==> config.mk <==
export PLATFORM = asap7
export DESIGN_NAME = decode_ctrl_stage
export DESIGN_NICKNAME = d
export VERILOG_FILES = /design/src/rtl/decode_ctrl_stage.sv
export SDC_FILE = /design/constraint.sdc
export NUM_CORES = 1
export LEC_CHECK = 0
export ABC_AREA = 1
export BUFFER_PORTS_ARGS = -buffer_cell BUFx2_ASAP7_75t_R
export CORE_ASPECT_RATIO = 0.6
export CORE_MARGIN = 1.5
export CORE_UTILIZATION = 40
export CORNER = BC
export CTS_CLUSTER_SIZE = 14
export DETAILED_ROUTE_END_ITERATION = 6
export GPL_TIMING_DRIVEN = 0
export PLACE_DENSITY = 0.65
export SETUP_SLACK_MARGIN = 20.0
export SYNTH_ARGS = -nofsm -noshare
export SYNTH_HDL_FRONTEND = slang
export SYNTH_SLANG_ARGS = --single-unit
==> constraint.sdc <==
# times in ps, capacitances in fF
create_clock -name clk -period 401 [get_ports clk]
set_clock_uncertainty 10 [all_clocks]
set_input_delay 20.05 -clock clk [delete_from_list [all_inputs] [get_ports clk]]
set_output_delay 20.05 -clock clk [all_outputs]
set_load 2 [all_outputs]
==> src/rtl/decode_ctrl_stage.sv <==
// decode_ctrl_stage: RV64I decode with optional Zba and M, illegal-instruction
// detection, an ID/EX control register with stall/flush, and a down-counter
// that keeps multi-cycle MUL/DIV ops in EX while freezing the front end.
module decode_ctrl_stage #(
    parameter bit          EN_ZBA  = 1'b1,
    parameter bit          EN_M    = 1'b1,
    parameter int unsigned MUL_LAT = 3,
    parameter int unsigned DIV_LAT = 33,
    parameter int unsigned CNT_W   = 6
) (
    input  logic        clk,
    input  logic        rst,
    input  logic [31:0] instr_i,
    input  logic        valid_i,
    input  logic        stall_i,
    input  logic        flush_i,
    output logic        e_valid,
    output logic [1:0]  e_ResultSrc,
    output logic        e_MemWrite,
    output logic        e_ALUSrc,
    output logic        e_RegWrite,
    output logic        e_Branch,
    output logic        e_Jump,
    output logic        e_is_jalr,
    output logic [2:0]  e_ImmSrc,
    output logic [4:0]  e_ALUControl,
    output logic        e_illegal,
    output logic        md_busy,
    output logic        stall_o
);

    localparam logic [6:0] OPC_LOAD     = 7'b0000011;
    localparam logic [6:0] OPC_STORE    = 7'b0100011;
    localparam logic [6:0] OPC_OP       = 7'b0110011;
    localparam logic [6:0] OPC_OP32     = 7'b0111011;
    localparam logic [6:0] OPC_OPIMM    = 7'b0010011;
    localparam logic [6:0] OPC_OPIMM32  = 7'b0011011;
    localparam logic [6:0] OPC_LUI      = 7'b0110111;
    localparam logic [6:0] OPC_AUIPC    = 7'b0010111;
    localparam logic [6:0] OPC_BRANCH   = 7'b1100011;
    localparam logic [6:0] OPC_JAL      = 7'b1101111;
    localparam logic [6:0] OPC_JALR     = 7'b1100111;

    localparam logic [2:0] IMM_I = 3'b000;
    localparam logic [2:0] IMM_S = 3'b001;
    localparam logic [2:0] IMM_B = 3'b010;
    localparam logic [2:0] IMM_U = 3'b011;
    localparam logic [2:0] IMM_J = 3'b100;

    localparam logic [4:0] ALU_ADD    = 5'b00000;
    localparam logic [4:0] ALU_SUB    = 5'b00001;
    localparam logic [4:0] ALU_AND    = 5'b00010;
    localparam logic [4:0] ALU_OR     = 5'b00011;
    localparam logic [4:0] ALU_XOR    = 5'b00100;
    localparam logic [4:0] ALU_SLL    = 5'b00101;
    localparam logic [4:0] ALU_SRL    = 5'b00110;
    localparam logic [4:0] ALU_SRA    = 5'b00111;
    localparam logic [4:0] ALU_ADDW   = 5'b01000;
    localparam logic [4:0] ALU_SUBW   = 5'b01001;
    localparam logic [4:0] ALU_SLT    = 5'b01010;
    localparam logic [4:0] ALU_SLTU   = 5'b01011;
    localparam logic [4:0] ALU_SLLW   = 5'b01100;
    localparam logic [4:0] ALU_SRLW   = 5'b01101;
    localparam logic [4:0] ALU_SRAW   = 5'b01110;
    localparam logic [4:0] ALU_SH1ADD = 5'b10000;
    localparam logic [4:0] ALU_SH2ADD = 5'b10001;
    localparam logic [4:0] ALU_SH3ADD = 5'b10010;
    localparam logic [4:0] ALU_ADDUW  = 5'b10011;
    localparam logic [4:0] ALU_SH1UW  = 5'b10100;
    localparam logic [4:0] ALU_SH2UW  = 5'b10101;
    localparam logic [4:0] ALU_SH3UW  = 5'b10110;

    // Counter preload is LAT-1: the load cycle itself is the first EX cycle.
    localparam logic [CNT_W-1:0] MUL_CNT = CNT_W'(MUL_LAT - 1);
    localparam logic [CNT_W-1:0] DIV_CNT = CNT_W'(DIV_LAT - 1);

    typedef struct packed {
        logic       valid;
        logic [1:0] result_src;
        logic       mem_write;
        logic       alu_src;
        logic       reg_write;
        logic       branch;
        logic       jump;
        logic       is_jalr;
        logic [2:0] imm_src;
        logic [4:0] alu_control;
        logic       illegal;
    } ctrl_t;

    logic [6:0]       opcode;
    logic [2:0]       funct3;
    logic [6:0]       funct7;
    logic             legal;
    logic             is_mul;
    logic             is_div;
    ctrl_t            dec;
    ctrl_t            ex_q;
    logic [CNT_W-1:0] cnt;
    logic             unused_fields;

    assign opcode = instr_i[6:0];
    assign funct3 = instr_i[14:12];
    assign funct7 = instr_i[31:25];

    // Register numbers and immediates are handled in other stages.
    assign unused_fields = ^{instr_i[24:15], instr_i[11:7]};

    // Decode instr_i into a control bundle; illegal encodings collapse to valid+illegal only.
    always_comb begin
        dec    = '0;
        legal  = 1'b0;
        is_mul = 1'b0;
        is_div = 1'b0;
        case (opcode)
            OPC_LOAD: begin
                legal           = (funct3 != 3'b111);
                dec.result_src  = 2'b01;
                dec.alu_src     = 1'b1;
                dec.reg_write   = 1'b1;
                dec.imm_src     = IMM_I;
                dec.alu_control = ALU_ADD;
            end
            OPC_STORE: begin
                legal           = !funct3[2];
                dec.mem_write   = 1'b1;
                dec.alu_src     = 1'b1;
                dec.imm_src     = IMM_S;
                dec.alu_control = ALU_ADD;
            end
            OPC_OP: begin
                dec.reg_write = 1'b1;
                case (funct7)
                    7'b0000000: begin
                        legal = 1'b1;
                        case (funct3)
                            3'b000:  dec.alu_control = ALU_ADD;
                            3'b001:  dec.alu_control = ALU_SLL;
                            3'b010:  dec.alu_control = ALU_SLT;
                            3'b011:  dec.alu_control = ALU_SLTU;
                            3'b100:  dec.alu_control = ALU_XOR;
                            3'b101:  dec.alu_control = ALU_SRL;
                            3'b110:  dec.alu_control = ALU_OR;
                            default: dec.alu_control = ALU_AND;
                        endcase
                    end
                    7'b0100000: begin
                        if (funct3 == 3'b000) begin
                            legal = 1'b1;
                            dec.alu_control = ALU_SUB;
                        end else if (funct3 == 3'b101) begin
                            legal = 1'b1;
                            dec.alu_control = ALU_SRA;
                        end
                    end
                    7'b0010000: begin
                        if (EN_ZBA) begin
                            case (funct3)
                                3'b010:  begin legal = 1'b1; dec.alu_control = ALU_SH1ADD; end
                                3'b100:  begin legal = 1'b1; dec.alu_control = ALU_SH2ADD; end
                                3'b110:  begin legal = 1'b1; dec.alu_control = ALU_SH3ADD; end
                                default: legal = 1'b0;
                            endcase
                        end
                    end
                    7'b0000001: begin
                        if (EN_M) begin
                            legal           = 1'b1;
                            dec.alu_control = {2'b11, funct3};
                            is_mul          = !funct3[2];
                            is_div          = funct3[2];
                        end
                    end
                    default: legal = 1'b0;
                endcase
            end
            OPC_OP32: begin
                dec.reg_write = 1'b1;
                case (funct7)
                    7'b0000000: begin
                        case (funct3)
                            3'b000:  begin legal = 1'b1; dec.alu_control = ALU_ADDW; end
                            3'b001:  begin legal = 1'b1; dec.alu_control = ALU_SLLW; end
                            3'b101:  begin legal = 1'b1; dec.alu_control = ALU_SRLW; end
                            default: legal = 1'b0;
                        endcase
                    end
                    7'b0100000: begin
                        if (funct3 == 3'b000) begin
                            legal = 1'b1;
                            dec.alu_control = ALU_SUBW;
                        end else if (funct3 == 3'b101) begin
                            legal = 1'b1;
                            dec.alu_control = ALU_SRAW;
                        end
                    end
                    7'b0000100: begin
                        if (EN_ZBA && funct3 == 3'b000) begin
                            legal = 1'b1;
                            dec.alu_control = ALU_ADDUW;
                        end
                    end
                    7'b0010000: begin
                        if (EN_ZBA) begin
                            case (funct3)
                                3'b010:  begin legal = 1'b1; dec.alu_control = ALU_SH1UW; end
                                3'b100:  begin legal = 1'b1; dec.alu_control = ALU_SH2UW; end
                                3'b110:  begin legal = 1'b1; dec.alu_control = ALU_SH3UW; end
                                default: legal = 1'b0;
                            endcase
                        end
                    end
                    default: legal = 1'b0;
                endcase
            end
            OPC_OPIMM: begin
                dec.alu_src   = 1'b1;
                dec.reg_write = 1'b1;
                dec.imm_src   = IMM_I;
                case (funct3)
                    3'b000: begin legal = 1'b1; dec.alu_control = ALU_ADD;  end
                    3'b010: begin legal = 1'b1; dec.alu_control = ALU_SLT;  end
                    3'b011: begin legal = 1'b1; dec.alu_control = ALU_SLTU; end
                    3'b100: begin legal = 1'b1; dec.alu_control = ALU_XOR;  end
                    3'b110: begin legal = 1'b1; dec.alu_control = ALU_OR;   end
                    3'b111: begin legal = 1'b1; dec.alu_control = ALU_AND;  end
                    3'b001: begin
                        legal = (instr_i[31:26] == 6'b000000);
                        dec.alu_control = ALU_SLL;
                    end
                    default: begin
                        legal = (instr_i[31:26] == 6'b000000) || (instr_i[31:26] == 6'b010000);
                        dec.alu_control = instr_i[30] ? ALU_SRA : ALU_SRL;
                    end
                endcase
            end
            OPC_OPIMM32: begin
                dec.alu_src   = 1'b1;
                dec.reg_write = 1'b1;
                dec.imm_src   = IMM_I;
                case (funct3)
                    3'b000: begin legal = 1'b1; dec.alu_control = ALU_ADDW; end
                    3'b001: begin
                        legal = (funct7 == 7'b0000000);
                        dec.alu_control = ALU_SLLW;
                    end
                    3'b101: begin
                        legal = (funct7 == 7'b0000000) || (funct7 == 7'b0100000);
                        dec.alu_control = funct7[5] ? ALU_SRAW : ALU_SRLW;
                    end
                    default: legal = 1'b0;
                endcase
            end
            OPC_LUI: begin
                legal          = 1'b1;
                dec.result_src = 2'b11;
                dec.reg_write  = 1'b1;
                dec.imm_src    = IMM_U;
            end
            OPC_AUIPC: begin
                legal         = 1'b1;
                dec.alu_src   = 1'b1;
                dec.reg_write = 1'b1;
                dec.imm_src   = IMM_U;
            end
            OPC_BRANCH: begin
                dec.branch  = 1'b1;
                dec.imm_src = IMM_B;
                case (funct3)
                    3'b000, 3'b001: begin legal = 1'b1; dec.alu_control = ALU_SUB;  end
                    3'b100, 3'b101: begin legal = 1'b1; dec.alu_control = ALU_SLT;  end
                    3'b110, 3'b111: begin legal = 1'b1; dec.alu_control = ALU_SLTU; end
                    default:        legal = 1'b0;
                endcase
            end
            OPC_JAL: begin
                legal          = 1'b1;
                dec.result_src = 2'b10;
                dec.reg_write  = 1'b1;
                dec.jump       = 1'b1;
                dec.imm_src    = IMM_J;
            end
            OPC_JALR: begin
                legal           = (funct3 == 3'b000);
                dec.result_src  = 2'b10;
                dec.alu_src     = 1'b1;
                dec.reg_write   = 1'b1;
                dec.jump        = 1'b1;
                dec.is_jalr     = 1'b1;
                dec.imm_src     = IMM_I;
                dec.alu_control = ALU_ADD;
            end
            default: legal = 1'b0;
        endcase
        if (!legal) begin
            dec         = '0;
            dec.illegal = 1'b1;
            is_mul      = 1'b0;
            is_div      = 1'b0;
        end
        dec.valid = 1'b1;
    end

    assign md_busy = (cnt != '0);
    assign stall_o = stall_i | md_busy;

    // ID/EX register and MUL/DIV occupancy counter: reset, then flush, then stall, then load.
    always_ff @(posedge clk) begin
        if (rst) begin
            ex_q <= '0;
            cnt  <= '0;
        end else if (flush_i) begin
            ex_q <= '0;
            cnt  <= '0;
        end else if (stall_o) begin
            if (cnt != '0) begin
                cnt <= cnt - CNT_W'(1);
            end
        end else if (valid_i) begin
            ex_q <= dec;
            if (is_mul) begin
                cnt <= MUL_CNT;
            end else if (is_div) begin
                cnt <= DIV_CNT;
            end else begin
                cnt <= '0;
            end
        end else begin
            ex_q <= '0;
            cnt  <= '0;
        end
    end

    assign e_valid      = ex_q.valid;
    assign e_ResultSrc  = ex_q.result_src;
    assign e_MemWrite   = ex_q.mem_write;
    assign e_ALUSrc     = ex_q.alu_src;
    assign e_RegWrite   = ex_q.reg_write;
    assign e_Branch     = ex_q.branch;
    assign e_Jump       = ex_q.jump;
    assign e_is_jalr    = ex_q.is_jalr;
    assign e_ImmSrc     = ex_q.imm_src;
    assign e_ALUControl = ex_q.alu_control;
    assign e_illegal    = ex_q.illegal;

endmodule

==> metrics.md <==
| Metric | Value |
|---|---|
| Status | finished, final reports clean |
| Vias in the first global route | 2272 |
| Combinational Power Share | a little under a third |
| Pre-Repair DR Iteration Count | 2 |
| Avg Inst Size Synth | around 0.11 um^2 |
| Class of the worst hold path | primary input to flip-flop |
| Endpoint type of the worst setup path | output port |
| Worst-Margin Slew | 71.6 ps |
| Die area | 146 um^2 |
| Required @ worst endpoint | 371 ps |
| M4 routed WL | 87 um |
| Initial detailed-routing violation count | 46 |
| Hold buffers post-CTS | 3 |
| DP HPWL | 580 um |
| Critical path's largest stage delay | 48 ps |
| CTS tree | built |
| Sequential share of power | 45.4% |
| Routed WL | 664 um |
| Leading cell type in the layout, fill and taps excluded | NAND2x1 |
| Register area share after synthesis | 21.5% |
| Setup TNS | 0 ps |
| Total Nets Final | 377 |
| Global-route wire length before repair | about 1100 um |
| Clock share of power | 23.6% |
| Final Setup Violations | 0 |
| # IOs | 57 |
| CTS-repair resized insts | 0 |
| Max FO, Critical Path | 10 |
| Post-synthesis compound-gate area fraction | a little over a quarter |
| Post-synthesis adder-cell area fraction | 0% |
| Cells taking the most area after synthesis | DFFHQNx1 21%, NAND2x1 12%, AOI21x1 11% |
| Syn nets | 330 |
| Setup repair bufs after CTS | 0 |
| FP Rows | 25 |
| Die height | 9.99 um |
| Area delta synth->final | 15.0% |
| Net Sw Frac | about a third |
| Clock sink count | 24 |
| Power, Total | between 200 and 250 uW |
| Post-synthesis simple-gate area fraction | a little over two fifths |
| Internal power | about 130 uW |
| Cells after DPL | between 300 and 400 |
| Post-synthesis xor/xnor area fraction | 0.492% |
| Antenna-violating nets left | 0 |
| CP arrival | between 200 and 250 ps |
| RSZ-0062 raised after global routing | false |
| Post-synthesis cell type count | 33 |
| Post-synth top area share | 21.5% |
| Routed wl M3 | 242 um |
| #FFs+latches synth | 24 |
| CTS H-tree lvls | 1 |
| Clock Tree Buf Depth | 2 |
| Syn Std Cell Area | 32.6 um^2 |
| Global route overflow | 0 |
| Largest family of logic cells by synthesized area | simple AND/OR/NAND/NOR gates |
| Worst Setup Path Type | flip-flop to output port |
| Clock transition at the registers of the reported paths | 20 ps |
| Final instance count without filler cells | 389 |
| Most frequent cells in the layout | 45 x NAND2x1, 44 x INVx1, 44 x BUFx2 |
| Ant diodes | 0 |
| Crit start category | flip-flop |
| Highest Clock Rate | 3590 MHz |
| M2 Routed Length | roughly 320 um |
| Largest net degree at the start of global routing | 15 |
| Num CTS Buffers | 3 |
| Yosys top cell by area | DFFHQNx1 |
| Slew Limit Headroom | 77.6% |
| Placer congestion estimate | 0.553 |
| Via count | 2505 |
| Yosys warning total | 1 |
| Max Slew Vio Count | 0 |
| Worst VDD drop | 0.00157 V |
| Power Density | ~5500 mW/mm^2 |
| Fin crit period | 279 ps |
| Avg WL per Cell | about 1.7 um |
| CP max stage cell | DFFHQNx1 |
| Top delay family on crit path | simple AND/OR/NAND/NOR gates |
| Layout cell share with drive strength beyond 1 | 30.4% |
| Count of final hold-check violations | 0 |
| Remaining DRCs | 0 |
| Worst-Skew Late Latency | 40 ps |
| WP buf/inv | 3 |
| Sw power | about 73 uW |
| Via/cell ratio | 6.44 |
| I/O Buffers | 39 |
| MaxCap Viol Count | 0 |
| Core area | 78.4 um^2 |
| Crit path cell chain | AND3x2 -> AND3x4 -> NAND2x2 -> NOR2x2 -> INVx3 -> BUFx3 -> BUFx2 |
| Die width | 14.6 um |
| Root Driver | BUFx4 |
| Tot GR Track Use | 5.65% |
| Syn Inst Count | 293 |
| Starting Density | 41.6% |
| Period Utilization, post-route | between 60% and 70% |
| Leakage | 0.0239 uW |
[cells in the mapped netlist (all sizes together)]
master and count:
NAND2 52, INV 50, NOR2 36, AOI21 31
DFFHQN 24, AND3 17, OA21 14, AO21 13
AND2 12, OAI21 11, NOR3 8, BUF 6
AO32 4, NAND3 3, AOI211 2, OR3 2
OR4 2, AND4 1, AO22 1, AOI22 1
OR2 1, OR5 1, XOR2 1
[registers in the layout, summed over array words and instances, names as in the netlist]
signal        flops
e_MemWrite        1
e_valid           1
e_ALUSrc          1
e_ResultSrc       2
e_ALUControl      5
e_Branch          1
e_is_jalr         1
e_RegWrite        1
e_illegal         1
e_ImmSrc          3
e_Jump            1
cnt               6
[kinds of logic after synthesis]
group,after synthesis
XOR/XNOR,1
buffers and inverters,56
AO/OA/AOI/OAI,77
flip-flops,24
AND/OR/NAND/NOR,135
[power by group through the flow]
stage	sequential, uW	combinational [uW]	clock, uW
3_3_place_gp	97.9	63.5	0
6_report	94.2	64.3	49.1
2_1_floorplan	97.7	48.6	0
5_1_grt	94.3	67.3	52.5
3_5_place_dp	97.9	63.8	0
4_1_cts	94.2	64.6	50.0
[per-layer routing]
| metal | part of all wire, % | vias up | GRT usage, % |
|---|---|---|---|
| M2 | 48 | 1292 | 15.6 |
| M6 | 0 | 0 | 0 |
| M5 | 2.7 | 0 | 1.12 |
| M1 | - | 1042 | - |
| M7 | 0 | - | 0 |
| M4 | 13 | 23 | 2.53 |
| M3 | 36 | 148 | 8.40 |
[stage by stage]
step	utilization, %	setup slack [ps]	area (um^2)	hold WS, ps
global route	47.8	114	37.5	1.82
CTS	47.8	123	37.5	0.0301
finish	47.8	122	37.5	0.665
detailed placement	47.1	169	36.9	31.1
global placement	47.1	170	36.9	30.9
floorplan	-	184	32.6	16.9
[worst min-delay path, cell delays in order]
cell and delay, ps:
BUFx2 10, NOR2x1 17, OA21x2 17
[worst paths after layout]
| check | startpoint | to | slack, ps | depth (start not counted) |
|---|---|---|---|---|
| worst max register to register | cnt[0]$_SDFFE_PP0P_ | e_ALUControl[0]$_SDFFE_PP0N_ | 169 | 9 |
| worst max-delay path | cnt[0]$_SDFFE_PP0P_ | stall_o | 122 | 7 |
| worst min-delay path | rst | e_valid$_SDFFE_PP0N_ | 0.7 | 3 |
| worst min register to register | e_MemWrite$_SDFFE_PP0N_ | e_MemWrite$_SDFFE_PP0N_ | 31 | 1 |
[cell type report]
type	instances	area [um^2]
multi-input combinational	213	22.6
clock inverter	1	0.0729
inverter	50	2.32
timing repair buffer	42	3.06
buffer	6	0.671
sequential	24	7.00
fill	416	40.9
tap	50	1.46
clock buffer	3	0.306
Note: power is estimated with default switching activity, not from simulation.
